===== src/rtl/rx_bit_timer.sv =====
// Mid-bit sample timer for the UART receiver: one strobe per data bit plus the
// stop bit, then a single packet_done pulse. All outputs are registered.
module rx_bit_timer #(
    parameter int unsigned BP_BITS = 14
) (
    input  logic               clk,
    input  logic               rst,
    input  logic               enable_timer,
    input  logic [BP_BITS-1:0] bit_period,
    input  logic [3:0]         data_size,
    output logic               shift_strobe,
    output logic               packet_done,
    output logic               timer_busy,
    output logic [3:0]         bit_index
);

    localparam int unsigned CntW = BP_BITS + 1;

    typedef enum logic [2:0] {StIdle, StStart, StData, StDone, StRearm} state_e;

    state_e state_q, state_d;

    logic [BP_BITS-1:0] bp_q, bp_d;
    logic [3:0]         ds_q, ds_d;
    logic [CntW-1:0]    clk_cnt_q, clk_cnt_d;
    logic [3:0]         bit_index_q, bit_index_d;
    logic               strobe_q, strobe_d;
    logic               done_q, done_d;
    logic               busy_q, busy_d;

    logic [BP_BITS-1:0] bp_clamped;
    logic [3:0]         ds_clamped;
    logic [CntW-1:0]    start_span;
    logic [CntW-1:0]    cnt_target;
    logic               timing;
    logic               cnt_hit;
    logic               last_strobe;

    assign bp_clamped = (bit_period < BP_BITS'(2)) ? BP_BITS'(2) : bit_period;
    assign ds_clamped = (data_size < 4'd5) ? 4'd5 :
                        (data_size > 4'd8) ? 4'd8 : data_size;

    // 1.5 bit periods: skip the start bit and land in the middle of data bit 0.
    assign start_span  = {1'b0, bp_q} + {2'b00, bp_q[BP_BITS-1:1]};
    assign cnt_target  = (state_q == StStart) ? start_span : {1'b0, bp_q};
    assign timing      = (state_q == StStart) || (state_q == StData);
    assign cnt_hit     = (clk_cnt_q == cnt_target);
    assign last_strobe = (bit_index_q == ds_q);

    // State register
    always_ff @(posedge clk or posedge rst) begin
        if (rst) begin
            state_q <= StIdle;
        end else begin
            state_q <= state_d;
        end
    end

    // Next-state logic
    always_comb begin
        state_d = state_q;
        unique case (state_q)
            StIdle: begin
                if (enable_timer) state_d = StStart;
            end
            StStart: begin
                if (!enable_timer)  state_d = StIdle;
                else if (cnt_hit)   state_d = StData;
            end
            StData: begin
                if (!enable_timer)                state_d = StIdle;
                else if (cnt_hit && last_strobe)  state_d = StDone;
            end
            StDone: begin
                state_d = StRearm;
            end
            StRearm: begin
                if (!enable_timer) state_d = StIdle;
            end
            default: state_d = StIdle;
        endcase
    end

    // Output and datapath next values; abort wins over a strobe due on the same edge.
    always_comb begin
        bp_d        = bp_q;
        ds_d        = ds_q;
        clk_cnt_d   = clk_cnt_q;
        bit_index_d = bit_index_q;
        strobe_d    = timing && enable_timer && cnt_hit;
        done_d      = (state_q == StDone);
        busy_d      = (state_d == StStart) || (state_d == StData) || (state_d == StDone);

        if ((state_q == StIdle) && enable_timer) begin
            bp_d        = bp_clamped;
            ds_d        = ds_clamped;
            clk_cnt_d   = CntW'(1);
            bit_index_d = 4'd0;
        end else if (timing && enable_timer) begin
            if (cnt_hit) begin
                clk_cnt_d = CntW'(1);
                if (bit_index_q <= ds_q) bit_index_d = bit_index_q + 4'd1;
            end else begin
                clk_cnt_d = clk_cnt_q + CntW'(1);
            end
        end
    end

    always_ff @(posedge clk or posedge rst) begin
        if (rst) begin
            bp_q        <= '0;
            ds_q        <= '0;
            clk_cnt_q   <= '0;
            bit_index_q <= '0;
            strobe_q    <= 1'b0;
            done_q      <= 1'b0;
            busy_q      <= 1'b0;
        end else begin
            bp_q        <= bp_d;
            ds_q        <= ds_d;
            clk_cnt_q   <= clk_cnt_d;
            bit_index_q <= bit_index_d;
            strobe_q    <= strobe_d;
            done_q      <= done_d;
            busy_q      <= busy_d;
        end
    end

    assign shift_strobe = strobe_q;
    assign packet_done  = done_q;
    assign timer_busy   = busy_q;
    assign bit_index    = bit_index_q;

endmodule


===== config.mk =====
export PLATFORM = ihp-sg13g2
export DESIGN_NAME = rx_bit_timer
export DESIGN_NICKNAME = d
export VERILOG_FILES = /design/src/rtl/rx_bit_timer.sv
export SDC_FILE = /design/constraint.sdc
export NUM_CORES = 1
export LEC_CHECK = 0
export BUFFER_PORTS_ARGS = -buffer_cell sg13g2_buf_2
export CELL_PAD_IN_SITES_DETAIL_PLACEMENT = 0
export CELL_PAD_IN_SITES_GLOBAL_PLACEMENT = 2
export CORE_MARGIN = 20
export CORE_UTILIZATION = 40
export CTS_CLUSTER_DIAMETER = 30
export DETAILED_ROUTE_END_ITERATION = 6
export GPL_TIMING_DRIVEN = 0
export HOLD_SLACK_MARGIN = 0.08
export PLACE_DENSITY_LB_ADDON = 0.1
export SETUP_SLACK_MARGIN = 0.4
export SLEW_MARGIN = 10
export SYNTH_ARGS = -nofsm -noshare
export SYNTH_HDL_FRONTEND = slang
export SYNTH_SLANG_ARGS = --single-unit

===== constraint.sdc =====
create_clock -name clk -period 2.2 [get_ports clk]
set_input_delay 0.22 -clock clk [delete_from_list [all_inputs] [get_ports clk]]
set_output_delay 0.22 -clock clk [all_outputs]
set_load 0.01 [all_outputs]

===== ihp-sg13g2_excerpts/config.mk =====
# Excerpt of ihp-sg13g2/config.mk
# A value set with ?= is a default, which the design's own settings replace.
export DONT_USE_CELLS += \
sg13g2_lgcp_1 \
sg13g2_sighold \
sg13g2_slgcp_1 \
sg13g2_dfrbp_2
export MIN_ROUTING_LAYER    ?= Metal2
export MAX_ROUTING_LAYER    ?= Metal5

===== ihp-sg13g2_excerpts/tech.lef =====
# Excerpt of ihp-sg13g2/lef/sg13g2_tech.lef
LAYER Metal1
  TYPE ROUTING ;
  DIRECTION HORIZONTAL ;
  PITCH 0.42 ;
  WIDTH 0.16 ;
END Metal1
LAYER Metal2
  TYPE ROUTING ;
  DIRECTION VERTICAL ;
  PITCH 0.48 ;
  WIDTH 0.20 ;
END Metal2
LAYER Metal3
  TYPE ROUTING ;
  DIRECTION HORIZONTAL ;
  PITCH 0.42 ;
  WIDTH 0.20 ;
END Metal3
LAYER Metal4
  TYPE ROUTING ;
  DIRECTION VERTICAL ;
  PITCH 0.48 ;
  WIDTH 0.20 ;
END Metal4
LAYER Metal5
  TYPE ROUTING ;
  DIRECTION HORIZONTAL ;
  PITCH 0.42 ;
  WIDTH 0.20 ;
END Metal5
# Excerpt of ihp-sg13g2/lef/sg13g2_stdcell.lef
SITE CoreSite
  CLASS CORE ;
  SIZE 0.48 BY 3.78 ;
END CoreSite

===== ihp-sg13g2_excerpts/setRC.tcl =====
# Excerpt of ihp-sg13g2/setRC.tcl
# Resistance in kohm and capacitance in pF, per um of wire. Final timing uses extracted values instead.
set_layer_rc -layer Metal2 -resistance 2.53519E-03 -capacitance 1.69121E-04
set_layer_rc -layer Metal3 -resistance 1.54329E-03 -capacitance 1.82832E-04
set_layer_rc -layer Metal4 -resistance 6.31424E-04 -capacitance 1.66454E-04
set_layer_rc -layer Metal5 -resistance 6.84051E-04 -capacitance 8.57431E-05
set_wire_rc -signal -resistance 2.07259E-03 -capacitance 1.73072E-04
set_wire_rc -clock -resistance 2.48603E-03 -capacitance 1.44812E-04

===== ihp-sg13g2_excerpts/cells.lib =====
/* Parts of the Liberty data used for synthesis and timing (excerpt, values as in the source).
   Cells: for some kinds of gate, the type with the most instances after synthesis of run 1. It also
   covers part of the worst setup path after layout of run 1. Some of that path's arcs have their
   delay table, in full. Of an arc's conditions, only those that set its delay on the path are kept.
   The other tables are samples, cut to their first index points. Everything else is left out. */
/* ihp-sg13g2/lib/sg13g2_stdcell_typ_1p20V_25C.lib */
library (sg13g2_stdcell_typ_1p20V_25C) {
  delay_model : table_lookup;
  capacitive_load_unit (1,pf);
  leakage_power_unit : "1pW";
  time_unit : "1ns";
  voltage_unit : "1V";
  nom_temperature : 25;
  nom_voltage : 1.2;
  operating_conditions (sg13g2_stdcell_typ_1p20V_25C) {
    process : 1;
    temperature : 25;
    voltage : 1.2;
  }
  lu_table_template (TIMING_DELAY_7x7ds1) {
    variable_1 : input_net_transition;
    variable_2 : total_output_net_capacitance;
  }
  power_lut_template (passive_POWER_7x1ds1) {
    variable_1 : input_transition_time;
  }
  cell (sg13g2_buf_16) {
    area : 45.36;
    pin (X) {
      direction : "output";
      function : "A";
      timing () {
        related_pin : "A";
        timing_sense : positive_unate;
        timing_type : combinational;
        cell_fall (TIMING_DELAY_7x7ds1) {
          index_1 ("0.0186, 0.0966, 0.174, 0.3294, 0.6408, 1.263, 2.5074");
          index_2 ("0.001, 0.3744, 0.624, 1.0368, 1.728, 2.88, 4.8");
          values ( \
            "0.0631229, 0.12956, 0.165312, 0.223308, 0.320019, 0.480939, 0.749005", \
            "0.100157, 0.167888, 0.203552, 0.261638, 0.358405, 0.519348, 0.78702", \
            "0.124746, 0.194519, 0.230303, 0.288416, 0.385101, 0.546034, 0.813954", \
            "0.160312, 0.234926, 0.270804, 0.328902, 0.425571, 0.586231, 0.854067", \
            "0.208986, 0.292811, 0.329244, 0.386726, 0.482565, 0.643289, 0.910704", \
            "0.26891, 0.367907, 0.406347, 0.464199, 0.560185, 0.719694, 0.985989", \
            "0.346639, 0.465055, 0.50836, 0.569306, 0.66554, 0.826143, 1.0922" \
          );
        }
      }
    }
    pin (A) {
      direction : "input";
      capacitance : 0.0170499;
    }
  }
  cell (sg13g2_dfrbpq_1) {
    area : 48.9888;
    cell_leakage_power : 510.516;
    pin (Q) {
      direction : "output";
      function : "IQ";
    }
    pin (CLK) {
      direction : "input";
      capacitance : 0.00276968;
      internal_power () {
        rise_power (passive_POWER_7x1ds1) {
          index_1 ("0.0186, 0.0966, 0.174");
          values ( \
            "0.0110468, 0.0106605, 0.0106869" \
          );
        }
      }
    }
    pin (D) {
      direction : "input";
      capacitance : 0.00141962;
    }
    pin (RESET_B) {
      direction : "input";
      capacitance : 0.00508666;
    }
    ff (IQ,IQN) {
      clear : "RESET_B'";
      clocked_on : "CLK";
      next_state : "D";
    }
  }
  cell (sg13g2_mux2_1) {
    area : 18.144;
    pin (X) {
      direction : "output";
      function : "(!S*A0)+(S*A1)";
      timing () {
        related_pin : "S";
        timing_sense : negative_unate;
        timing_type : combinational;
        when : "(A0 * !A1)";
        cell_fall (TIMING_DELAY_7x7ds1) {
          index_1 ("0.0186, 0.0966, 0.174, 0.3294, 0.6408, 1.263, 2.5074");
          index_2 ("0.001, 0.0234, 0.039, 0.0648, 0.108, 0.18, 0.3");
          values ( \
            "0.138607, 0.204684, 0.240811, 0.299048, 0.395457, 0.555442, 0.821987", \
            "0.171992, 0.237997, 0.274246, 0.332492, 0.428918, 0.58914, 0.855724", \
            "0.193266, 0.259153, 0.295551, 0.353757, 0.450214, 0.610351, 0.876965", \
            "0.223782, 0.289763, 0.326061, 0.384371, 0.480781, 0.640974, 0.90745", \
            "0.268417, 0.334422, 0.370815, 0.429111, 0.525507, 0.685743, 0.952196", \
            "0.330238, 0.396961, 0.433315, 0.491585, 0.588106, 0.748273, 1.01484", \
            "0.412935, 0.481315, 0.517845, 0.576458, 0.672935, 0.833431, 1.0999" \
          );
        }
      }
    }
    pin (A0) {
      direction : "input";
      capacitance : 0.00278055;
    }
    pin (A1) {
      direction : "input";
      capacitance : 0.00288461;
    }
    pin (S) {
      direction : "input";
      capacitance : 0.00505031;
    }
  }
  cell (sg13g2_nand2_1) {
    area : 7.2576;
    cell_leakage_power : 81.2456;
    pin (Y) {
      direction : "output";
      function : "!(A*B)";
    }
    pin (A) {
      direction : "input";
      capacitance : 0.00288593;
    }
    pin (B) {
      direction : "input";
      capacitance : 0.00297812;
    }
  }
  cell (sg13g2_o21ai_1) {
    area : 9.072;
    cell_leakage_power : 126.64;
    pin (Y) {
      direction : "output";
      function : "!((A1+A2)*B1)";
    }
    pin (A1) {
      direction : "input";
      capacitance : 0.00337155;
    }
    pin (A2) {
      direction : "input";
      capacitance : 0.0033406;
    }
    pin (B1) {
      direction : "input";
      capacitance : 0.00320963;
    }
  }
  cell (sg13g2_or4_2) {
    area : 16.3296;
    pin (X) {
      direction : "output";
      function : "(A+B+C+D)";
      timing () {
        related_pin : "A";
        timing_sense : positive_unate;
        timing_type : combinational;
        cell_fall (TIMING_DELAY_7x7ds1) {
          index_1 ("0.0186, 0.0966, 0.174, 0.3294, 0.6408, 1.263, 2.5074");
          index_2 ("0.001, 0.0468, 0.078, 0.1296, 0.216, 0.36, 0.6");
          values ( \
            "0.231704, 0.337034, 0.381946, 0.44824, 0.549246, 0.711606, 0.978363", \
            "0.257882, 0.363022, 0.408834, 0.474358, 0.575963, 0.738048, 1.00524", \
            "0.277402, 0.382876, 0.428377, 0.494364, 0.595534, 0.757655, 1.02502", \
            "0.308257, 0.41523, 0.461024, 0.527052, 0.628654, 0.791036, 1.05802", \
            "0.353279, 0.464788, 0.511382, 0.578725, 0.681198, 0.844107, 1.11099", \
            "0.411252, 0.531537, 0.581411, 0.650754, 0.754526, 0.918402, 1.1859", \
            "0.483529, 0.621917, 0.676119, 0.751509, 0.859972, 1.0252, 1.2936" \
          );
        }
      }
    }
    pin (A) {
      direction : "input";
      capacitance : 0.00256792;
    }
    pin (B) {
      direction : "input";
      capacitance : 0.00249513;
    }
    pin (C) {
      direction : "input";
      capacitance : 0.0024635;
    }
    pin (D) {
      direction : "input";
      capacitance : 0.00237806;
    }
  }
}

== Use of the excerpt's cells after synthesis of run 1 ==
Cells by type
  dfrbpq_1: count 43, total area 2106.5 sq um
  o21ai_1: count 40, total area 362.9 sq um
  nand2_1: count 34, total area 246.8 sq um
  mux2_1: count 7, total area 127.0 sq um
  buf_16: count 2, total area 90.7 sq um
  or4_2: count 1, total area 16.3 sq um
  types not in the excerpt (34): count 291, total area 3218.4 sq um
  total: count 418, total area 6168.6 sq um

== Worst setup path after layout of run 1, arc by arc ==
With extracted wires. A load is pins plus wire; the timer also models wire resistance, so a delay can differ from the table's value at that load.
Start of the path
  path kind: reg2reg
  launch clock arrival: 0.2310 ns
Arc by arc
  dfrbpq_2: pins CLK -> Q, edge in and out rise -> fall, input wire delay 0.0000 ns, input slew 0.0455 ns, fanout 2, output load 0.0223 pF, arc delay 0.2087 ns, output arrival 0.4397 ns
  buf_16: pins A -> X, edge in and out fall -> fall, input wire delay 0.0001 ns, input slew 0.0466 ns, fanout 3, output load 0.0313 pF, arc delay 0.0818 ns, output arrival 0.5216 ns
  buf_16: pins A -> X, edge in and out fall -> fall, input wire delay 0.0004 ns, input slew 0.0226 ns, fanout 5, output load 0.0262 pF, arc delay 0.0695 ns, output arrival 0.5915 ns
  o21ai_1: pins A1 -> Y, edge in and out fall -> rise, input wire delay 0.0004 ns, input slew 0.0209 ns, fanout 2, output load 0.0084 pF, arc delay 0.1194 ns, output arrival 0.7112 ns
  a21o_1: pins B1 -> X, edge in and out rise -> rise, input wire delay 0.0001 ns, input slew 0.1148 ns, fanout 2, output load 0.0170 pF, arc delay 0.1404 ns, output arrival 0.8517 ns
  a21oi_2: pins A1 -> Y, edge in and out rise -> fall, input wire delay 0.0004 ns, input slew 0.0808 ns, fanout 2, output load 0.0157 pF, arc delay 0.0930 ns, output arrival 0.9451 ns
  mux2_1: pins S -> X, edge in and out fall -> rise, input wire delay 0.0003 ns, input slew 0.0739 ns, fanout 1, output load 0.0036 pF, arc delay 0.1472 ns, output arrival 1.0926 ns
  nand4_1: pins B -> Y, edge in and out rise -> fall, input wire delay 0.0000 ns, input slew 0.0349 ns, fanout 1, output load 0.0087 pF, arc delay 0.1379 ns, output arrival 1.2305 ns
  xnor2_1: pins A -> Y, edge in and out fall -> fall, input wire delay 0.0001 ns, input slew 0.1319 ns, fanout 1, output load 0.0037 pF, arc delay 0.1290 ns, output arrival 1.3596 ns
  or4_2: pins A -> X, edge in and out fall -> fall, input wire delay 0.0000 ns, input slew 0.0515 ns, fanout 2, output load 0.0178 pF, arc delay 0.2813 ns, output arrival 1.6410 ns
  nor4_2: pins B -> Y, edge in and out fall -> rise, input wire delay 0.0004 ns, input slew 0.0746 ns, fanout 2, output load 0.0132 pF, arc delay 0.1983 ns, output arrival 1.8396 ns
  buf_2: pins A -> X, edge in and out rise -> rise, input wire delay 0.0003 ns, input slew 0.1777 ns, fanout 3, output load 0.0196 pF, arc delay 0.1481 ns, output arrival 1.9880 ns
  and3_1: pins B -> X, edge in and out rise -> rise, input wire delay 0.0003 ns, input slew 0.0547 ns, fanout 1, output load 0.0061 pF, arc delay 0.1307 ns, output arrival 2.1189 ns
  mux2_1: pins S -> X, edge in and out rise -> fall, input wire delay 0.0001 ns, input slew 0.0452 ns, fanout 1, output load 0.0023 pF, arc delay 0.1539 ns, output arrival 2.2729 ns
End of the path
  arrival: 2.2729 ns
  data required time: 2.3188 ns
  path slack: 0.0459 ns

==> impl_metrics.tcl, run 1 <==
set metrics [dict create \
    worst_pin_slew_ps 354 \
    rsz0062_at_grt "yes" \
    synthCells 418 \
    finish.net_count 552 \
    dr_total_vias 3325 \
    ff2ff_path_depth 13 \
    placed_area_um2 6650 \
    clk_pin_slew_worst_paths_ps 50 \
    max_stage_delay_ps 280 \
    period_share 0.979 \
    worstSetupStartpointType "register" \
    die_w_um 164 \
    track_usage 0.0731 \
    finClkSkew_ps 2.21 \
    hp-class "in2reg" \
    cts_made_buffers 9 \
    synth.distinct_cells 40 \
    synth_top_area_cell "dfrbpq_1" \
    grt_pass1_vias 3371 \
    fp-row-count 32 \
    synthTopCellsByArea "dfrbpq_1, o21ai_1, xnor2_1" \
    holdPathStages 3 \
    yosysWarningCount 1 \
    grt.overflow.total 0 \
    area_growth_pct 21.5 \
    setup_viol 0 \
    die_h_um 164 \
    synth_comb_area_leader "simple AND/OR/NAND/NOR gates" \
    avgSynthCellArea_um2 14.8 \
    outcome "finished clean" \
    die_area_um2 27000 \
    vdd_ir_drop_max_uv 5660 \
    drt_iter0_markers 136 \
    viasPerCell 6.23 \
    fin_setup_tns_ps 0 \
    powerDensity_nw_per_um2 296 \
    stdcell_area_um2 7490 \
    diodes 0 \
    dp.cells 477 \
    port_buffers 27 \
    nWellTaps 0 \
    synthMuxAreaShare 0.0271 \
    power_mw 2.22 \
    clkSinkCount 43 \
    cts_root_buffer "buf_4" \
    core_area_um2 15000 \
    hpwl_um 10600 \
    ioPinCount 28 \
    grt_pass1_wl_um 22200 \
    synth-simple-area-share 0.275 \
    grt_max_degree 9 \
    crit_type "reg2reg" \
    slowest_stage "or4_2" \
    multiInputGateArea_um2 3410 \
    wire_per_inst_um 26.3 \
    drt_wl_total_um 14100 \
    synthXorXnorAreaFrac 0.0777 \
    synth_area_um2 6170 \
    layout.cells.non_filler 534 \
    firstDrtPassIters 4 \
    clock_latency_ps 230 \
    synth_ff_type "dfrbpq_1" \
    p_leak_nw 505 \
    ys_seq_area_frac 0.341 \
    grt_antenna_before_repair 0 \
    cts_tree "built" \
    max_slew_margin 0.859 \
    whs_ps 156 \
    max_cap_violations 0 \
    clockBufferDepth 2 \
    gp_congestion 0.490 \
    ys_seq_elements 43 \
    drv_fanout 0 \
    crit_fanout 5 \
    fmax_mhz 464 \
    crit_path_end_kind "register" \
    layout_common_cells "buf_1, buf_2, o21ai_1" \
    drive_above_1_share 0.255 \
    drc_errors 0 \
    ant_nets 0 \
    cp_cell_sequence "buf_16 -> buf_16 -> o21ai_1 -> a21o_1 -> a21oi_2 -> mux2_1 -> nand4_1 -> xnor2_1 -> or4_2 -> nor4_2 -> buf_2 -> and3_1 -> mux2_1" \
    worstPathRequired_ps 2320 \
    synth-compound-area-share 0.164 \
    cts-htree-levels 3 \
    syn_nets 439 \
    post-route-min-period_ps 2150 \
    fillers 929 \
    synth_top_area_frac 0.341 \
    cp.arrival_ps 2270 \
    hold_viol 0 \
    regArea_um2 2120 \
    slew_violations 0 \
    start_util 0.412 \
    final_common_cell "buf_1" \
]
[cells in the mapped netlist, types with 4 or more instances]
library cell and count:
a21oi_1 24, mux2_1 7, nor4_1 9, nand3_1 24, buf_4 9, or2_1 5, nor2_2 11, a221oi_1 7
xor2_1 13, buf_1 7, and4_1 5, nand2_1 34, nor3_1 9, xnor2_1 20, and2_1 6, a22oi_1 9
o21ai_1 40, buf_8 11, a21o_1 15, dfrbpq_1 43, and3_1 7, buf_2 4, inv_1 23, nand3b_1 5
nor2b_1 7, nand2b_1 15, nand4_1 8, nor2_1 22
[per-stage QoR]
stage                     utilization  setup WS [ps]
after floorplan                     -            292
after global placement          0.429           -142
after detailed placement        0.444           -392
after CTS                       0.493           49.0
after global routing            0.500           -113
final                           0.500           45.9
[critical path: cells and delay by family, from the launching register on]
kind                      cells  cell delay [ps]
AOI/OAI and AO/OA             3              350
xor gates and xnor gates      1              130
buffers and inverters         3              300
DFF                           1              210
muxes                         2              300
and+or+nand+nor               4              750
[what timing repair did]
item	4_1_cts	5_1_grt
hold buffers	0	0
setup buffers	36	7
endpoints found under the setup margin	27	30
pin swaps	28	5
gates resized for setup	49	12
[final timing paths]
check	end	slack (ps)	from
hold / removal	bp_q[4]$_DFFE_PP0P_	160	bit_period[4]
hold reg to reg	ds_q[1]$_DFFE_PP0P_	330	ds_q[1]$_DFFE_PP0P_
setup / recovery	bit_index[1]$_DFFE_PP0P_	50	bp_q[5]$_DFFE_PP0P_
min in group asynchronous	bp_q[9]$_DFFE_PP0P_	350	rst
setup reg to reg	bit_index[1]$_DFFE_PP0P_	50	bp_q[5]$_DFFE_PP0P_
max in group asynchronous	bp_q[0]$_DFFE_PP0P_	1280	rst
[sequential cells by signal, indices dropped and copies added (netlist names)]
name          flops
state_q           3
timer_busy        1
bp_q             14
clk_cnt_q        15
ds_q              4
packet_done       1
bit_index         4
shift_strobe      1
[metal layers]
metal	GRT usage	part of all wire	routed length, µm
Metal5	0	0	0
Metal2	0.194	0.56	7880
Metal3	0.108	0.42	5850
Metal4	0	0.023	322
[cells by family after synthesis]
family	Yosys count
compound gates	98
xor+xnor	33
buf+inv	58
flops	43
mux	9
simple gates	177
[layout make-up]
class | instances | area share
plain buffers | 33 | 0.0770
clock buffers | 9 | 0.0174
clock inverters | 5 | 0.00363
inverters | 25 | 0.0186
multi-input cells | 317 | 0.455
flip-flops and latches | 43 | 0.283
repair buffers | 102 | 0.146
[where the power goes]
group	internal, mW	switching, mW
logic	0.359	0.344
clock network	0.157	0.188
registers	1.13	0.0365
total	1.65	0.568
Power figures use the tool's default switching activity.
==> run 2: changes to the inputs <==
--- a/config.mk
+++ b/config.mk
@@ -6,15 +6,13 @@
 export NUM_CORES = 1
 export LEC_CHECK = 0
 export BUFFER_PORTS_ARGS = -buffer_cell sg13g2_buf_2
-export CELL_PAD_IN_SITES_DETAIL_PLACEMENT = 0
-export CELL_PAD_IN_SITES_GLOBAL_PLACEMENT = 2
 export CORE_MARGIN = 20
-export CORE_UTILIZATION = 40
+export CORE_UTILIZATION = 61
 export CTS_CLUSTER_DIAMETER = 30
 export DETAILED_ROUTE_END_ITERATION = 6
 export GPL_TIMING_DRIVEN = 0
 export HOLD_SLACK_MARGIN = 0.08
-export PLACE_DENSITY_LB_ADDON = 0.1
+export PLACE_DENSITY = 0.82
 export SETUP_SLACK_MARGIN = 0.4
 export SLEW_MARGIN = 10
 export SYNTH_ARGS = -nofsm -noshare
==> run 2 against run 1 <==
  * The flow now finishes with violations (setup timing)
  * Clock power shrank 1%
  * Combinational power is essentially flat
  * Die area shrank 27%
  * Design area shrank 0.75%
  * Largest power group unchanged
==> impl_metrics.tcl, run 2 (synthesized netlist as in run 1, its figures left out) <==
set metrics [dict create \
    final_common_cell "buf_1" \
    nWellTaps 0 \
    violations "setup timing" \
    top_register "clk_cnt_q" \
    die_w_um 141 \
    placed_area_um2 6660 \
    p_leak_nw 186 \
    viasPerCell 6.74 \
    r2r-start "bp_q[1]$_DFFE_PP0P_" \
    fp-row-count 25 \
    worst_pin_slew_ps 293 \
    finClkSkew_ps 3.78 \
    grt_max_degree 9 \
    worstPathRequired_ps 2310 \
    fmax_mhz 436 \
    drv_fanout 0 \
    diodes 0 \
    grt_pass1_vias 3254 \
    core_area_um2 9480 \
    max_cap_violations 0 \
    path_delay_family "simple AND/OR/NAND/NOR gates" \
    slew_violations 0 \
    dr_wl_metal3_um 5320 \
    grt_antenna_before_repair 0 \
    cp.buffers_inverters 6 \
    layout_setup_ws_ps -91.9 \
    clockBufferDepth 2 \
    crit_fanout 6 \
    post-route-min-period_ps 2290 \
    ff2ff_path_depth 16 \
    holdBufCountCts 0 \
    ioPinCount 28 \
    largest_reg_flops 15 \
    die_area_um2 19800 \
    clock_latency_ps 230 \
    crit_type "reg2reg" \
    crit_path_end "bit_index[1]$_DFFE_PP0P_" \
    metal2_length_um 7310 \
    port_buffers 27 \
    period_share 1.04 \
    clkSinkCount 43 \
    powerDensity_nw_per_um2 297 \
    dr_total_vias 3546 \
    worst-path-stages 16 \
    wire_per_inst_um 26.4 \
    crit_path_end_kind "register" \
    drc_errors 0 \
    finish.net_count 544 \
    top_regs "clk_cnt_q (15), bp_q (14)" \
    max_stage_delay_ps 200 \
    fin_setup_tns_ps -616 \
    grt_pass1_wl_um 20800 \
    start_util 0.651 \
    drive_above_1_share 0.241 \
    ant_nets 0 \
    clk_pin_slew_worst_paths_ps 50 \
    cts-htree-levels 3 \
    outcome "complete, but fails checks" \
    max_slew_margin 0.883 \
    drt_iter0_markers 398 \
    hp-class "in2reg" \
    reg2reg_to "bit_index[1]$_DFFE_PP0P_" \
    hpwl_um 9830 \
    layout_common_cells "buf_1, o21ai_1, buf_2" \
    track_usage 0.0921 \
    area_growth_pct 20.6 \
    cts_root_buffer "buf_4" \
    fillers 401 \
    slowest_stage "a221oi_1" \
    gp_congestion 0.488 \
    hold_viol 0 \
    firstDrtPassIters 5 \
    stdcell_area_um2 7440 \
    ff2ff_setup_slack_ps -90 \
    cp.arrival_ps 2400 \
    grt.overflow.total 0 \
    drt_wl_total_um 13900 \
    setup_viol 19 \
    die_h_um 141 \
    cts_tree "built" \
    cp_cell_sequence "buf_8 -> buf_16 -> buf_16 -> buf_16 -> nor2b_2 -> nor4_2 -> a21oi_2 -> a221oi_1 -> o21ai_1 -> a221oi_1 -> nand3_1 -> buf_1 -> nor4_2 -> buf_2 -> and3_1 -> mux2_1" \
    cts_made_buffers 9 \
    startpoint "bp_q[1]$_DFFE_PP0P_" \
    metal4_length_um 1230 \
    crit_top_cell "buf_16" \
    vdd_ir_drop_max_uv 4910 \
    worstSetupStartpointType "register" \
    rsz0062_at_grt "yes" \
]
-- run 2: through the flow --
stage	hold slack, ps	util	power (mW)	worst slack, ps	std cells
floorplan	290	-	1.61	292	418
global placement	306	0.677	1.71	-12.1	445
detailed placement	313	0.703	1.75	-390	478
CTS	145	0.764	2.16	57.3	517
global route	134	0.784	2.30	-217	526
finish	155	0.784	2.21	-91.9	526
-- run 2: layer usage --
layer | global-route usage | share of wire
Metal2 | 0.254 | 0.53
Metal3 | 0.126 | 0.38
Metal5 | 0 | 0.0029
Metal4 | 0.00548 | 0.088
-- run 2: worst reg2reg max path, stage delays in order, from the launching register on --
cell and delay, ps:
dfrbpq_2 190, buf_8 80, buf_16 70, buf_16 70
buf_16 70, nor2b_2 100, nor4_2 190, a21oi_2 80
a221oi_1 200, o21ai_1 150, a221oi_1 120, nand3_1 160
buf_1 110, nor4_2 120, buf_2 150, and3_1 140
mux2_1 160
-- run 2: how the worst min path moves through the flow --
stage / start / endpoint / slack (ps) / cells after the start
final: bit_period[7] / bp_q[7]$_DFFE_PP0P_ / 160 / 3
after global routing: bit_period[7] / bp_q[7]$_DFFE_PP0P_ / 130 / 3
after CTS: bit_period[7] / bp_q[7]$_DFFE_PP0P_ / 150 / 3
after detailed placement: ds_q[1]$_DFFE_PP0P_ / ds_q[1]$_DFFE_PP0P_ / 310 / 1
after global placement: ds_q[2]$_DFFE_PP0P_ / ds_q[2]$_DFFE_PP0P_ / 310 / 2
after floorplan: ds_q[2]$_DFFE_PP0P_ / ds_q[2]$_DFFE_PP0P_ / 290 / 2
-- run 2: power breakdown --
| part | internal (mW) | switching, mW |
|---|---|---|
| registers | 1.13 | 0.0378 |
| logic | 0.350 | 0.352 |
| clock network | 0.157 | 0.183 |
-- run 2: layout make-up --
class	count	area (µm²)	share of cell area
sequential	43	2120	0.285
multi-input combinational	317	3410	0.459
buffer	33	599	0.0805
timing repair buffer	94	1010	0.136
clock buffer	9	131	0.0176
clock inverter	5	27.2	0.00366
inverter	25	140	0.0188
-- run 2: what timing repair did --
| item | in CTS | in global routing |
|---|---|---|
| gates cloned | 0 | 0 |
| setup buffers | 25 | 9 |
| endpoints found under the setup margin | 22 | 30 |
| pin swaps | 22 | 14 |
| gates resized for setup | 45 | 13 |
==> run 3: changes to the inputs <==
==> constraint.sdc (replaced) <==
create_clock -name clk -period 2.2 [get_ports clk]
set_input_delay 0.11 -clock clk [delete_from_list [all_inputs] [get_ports clk]]
set_output_delay 0.11 -clock clk [all_outputs]
set_load 0.01 [all_outputs]
==> run 3 against run 2 <==
  * The run still ends with setup timing unresolved
  * Register-to-register slack lost 110 ps
  * Cell count grew 3.8%
  * Clock skew grew 5.3 ps
  * Sequential cell count is the same
  * Design area grew 3.7%
  * Combinational power grew 6.0%
  * Critical endpoint is now state_q[0]$_DFF_PP0_
==> impl_metrics.tcl, run 3 (synthesized netlist as in run 1, its figures left out) <==
set metrics [dict create \
    outcome "complete, but fails checks" \
    violations "setup timing" \
    dr_total_vias 3905 \
    worstPathRequired_ps 2310 \
    cp.arrival_ps 2510 \
    wire_per_inst_um 29.4 \
    ioPinCount 28 \
    port_buffers 27 \
    drt_iter0_markers 507 \
    max_slew_margin 0.872 \
    drive_above_1_share 0.233 \
    largest_reg_flops 15 \
    worst_pin_slew_ps 322 \
    clk_pin_slew_worst_paths_ps 50 \
    clkSinkCount 43 \
    crit_type "reg2reg" \
    diodes 0 \
    grt_pass1_wl_um 23100 \
    cts_tree "built" \
    crit_fanout 7 \
    hpwl_um 9830 \
    die_area_um2 19800 \
    holdPathStages 4 \
    finClkSkew_ps 9.08 \
    ff2ff_path_depth 18 \
    top_regs "clk_cnt_q (15), bp_q (14)" \
    grt_max_degree 9 \
    clockBufferDepth 2 \
    firstDrtPassIters 5 \
    grt_antenna_before_repair 0 \
    vdd_ir_drop_max_uv 2760 \
    clock_latency_ps 240 \
    whs_ps 136 \
    die_h_um 141 \
    die_w_um 141 \
    rsz0062_at_grt "yes" \
    powerDensity_nw_per_um2 294 \
    gp_congestion 0.488 \
    ff2ff_setup_slack_ps -200 \
    setup_viol 21 \
    area_growth_pct 25.0 \
    power_mw 2.27 \
    fp-row-count 25 \
    max_cap_violations 0 \
    hp-class "in2reg" \
    post-route-min-period_ps 2400 \
    p_leak_nw 179 \
    layout_common_cells "buf_1, buf_2, o21ai_1" \
    ant_nets 0 \
    slew_violations 0 \
    nWellTaps 0 \
    cts_made_buffers 9 \
    drc_errors 0 \
    layout_setup_ws_ps -201 \
    viasPerCell 7.15 \
    finish.net_count 564 \
    drt_wl_total_um 16100 \
    start_util 0.651 \
    hold_viol 0 \
    fmax_mhz 417 \
    track_usage 0.104 \
    crit_path_end_kind "register" \
    reg2reg_to "state_q[0]$_DFF_PP0_" \
    top_register "clk_cnt_q" \
    period_share 1.09 \
    r2r-start "bp_q[1]$_DFFE_PP0P_" \
    core_area_um2 9480 \
    drv_fanout 0 \
    hold_start "data_size[1]" \
    grt_pass1_vias 3438 \
    worstSetupStartpointType "register" \
    final_common_cell "buf_1" \
    hold_path_end "ds_q[1]$_DFFE_PP0P_" \
    grt.overflow.total 0 \
    cts-htree-levels 3 \
    cts_root_buffer "buf_4" \
]
run 3: cell count changes in the layout (fill, tap and decap cells not counted):
cell / change
nand2_2: -1
nand2_1: +1
dlygate4sd3_1: +16
nor2_1: -1
buf_2: +1
buf_1: +4
buf_8: -1
nor2_2: +1
run 3: report_power, final:
group          internal, mW  switching [mW]
clock network         0.157           0.196
logic                 0.367           0.377
registers              1.13          0.0386
total                  1.66           0.611
run 3: worst max path at each step:
stage	from	end	slack (ps)	depth (start not counted)
detailed placement	bp_q[1]$_DFFE_PP0P_	clk_cnt_q[10]$_DFFE_PP0P_	-390	17
global route	bp_q[1]$_DFFE_PP0P_	state_q[0]$_DFF_PP0_	-300	17
floorplan	state_q[0]$_DFF_PP0_	bit_index[1]$_DFFE_PP0P_	290	12
global placement	state_q[0]$_DFF_PP0_	clk_cnt_q[10]$_DFFE_PP0P_	-10	14
CTS	bp_q[5]$_DFFE_PP0P_	bit_index[1]$_DFFE_PP0P_	60	14
finish	bp_q[1]$_DFFE_PP0P_	state_q[0]$_DFF_PP0_	-200	18
run 3: per-layer routing:
metal / wire (µm) / vias to the layer above / track usage
Metal5: 55 / - / 0
Metal4: 2440 / 13 / 0.0124
Metal3: 5960 / 369 / 0.136
Metal2: 7610 / 1787 / 0.291
Metal1: - / 1736 / -
run 3: worst max-delay path, stage by stage, from the launching register on:
cell      delay (ps)
dfrbpq_2         200
buf_8             80
buf_16            70
buf_16            70
buf_16            70
nor2b_2          100
nor4_2           210
a21oi_2           80
a221oi_1         200
o21ai_1          140
a221oi_1         120
nand3_1          180
buf_1            110
buf_1             70
buf_1             80
nor3_2           200
buf_1            120
buf_1             80
a221oi_1          80
run 3: what timing repair did:
action | 4_1_cts | 5_1_grt
setup buffers | 25 | 13
endpoints found under the hold margin | 15 | 0
endpoints found under the setup margin | 22 | 30
pin swaps | 22 | 16
resized for setup | 45 | 14
hold buffers | 16 | 0
run 3: final cells by class:
class,count,area (µm²)
sequential,43,2120
inverter,25,140
multi-input combinational,317,3410
clock inverter,5,27.2
timing repair buffer,114,1280
clock buffer,9,131
fill,364,1770
buffer,33,599
run 3: per-stage QoR:
step / area [µm²] / setup slack (ps) / setup TNS [ps] / cells / utilization
floorplan: 6180 / 292 / 0 / 418 / -
global route: 7710 / -299 / -3900 / 546 / 0.814
global placement: 6420 / -12.1 / -86.9 / 445 / 0.677
detailed placement: 6660 / -390 / -4270 / 478 / 0.703
CTS: 7510 / 57.3 / 0 / 533 / 0.792
finish: 7710 / -201 / -2190 / 546 / 0.814
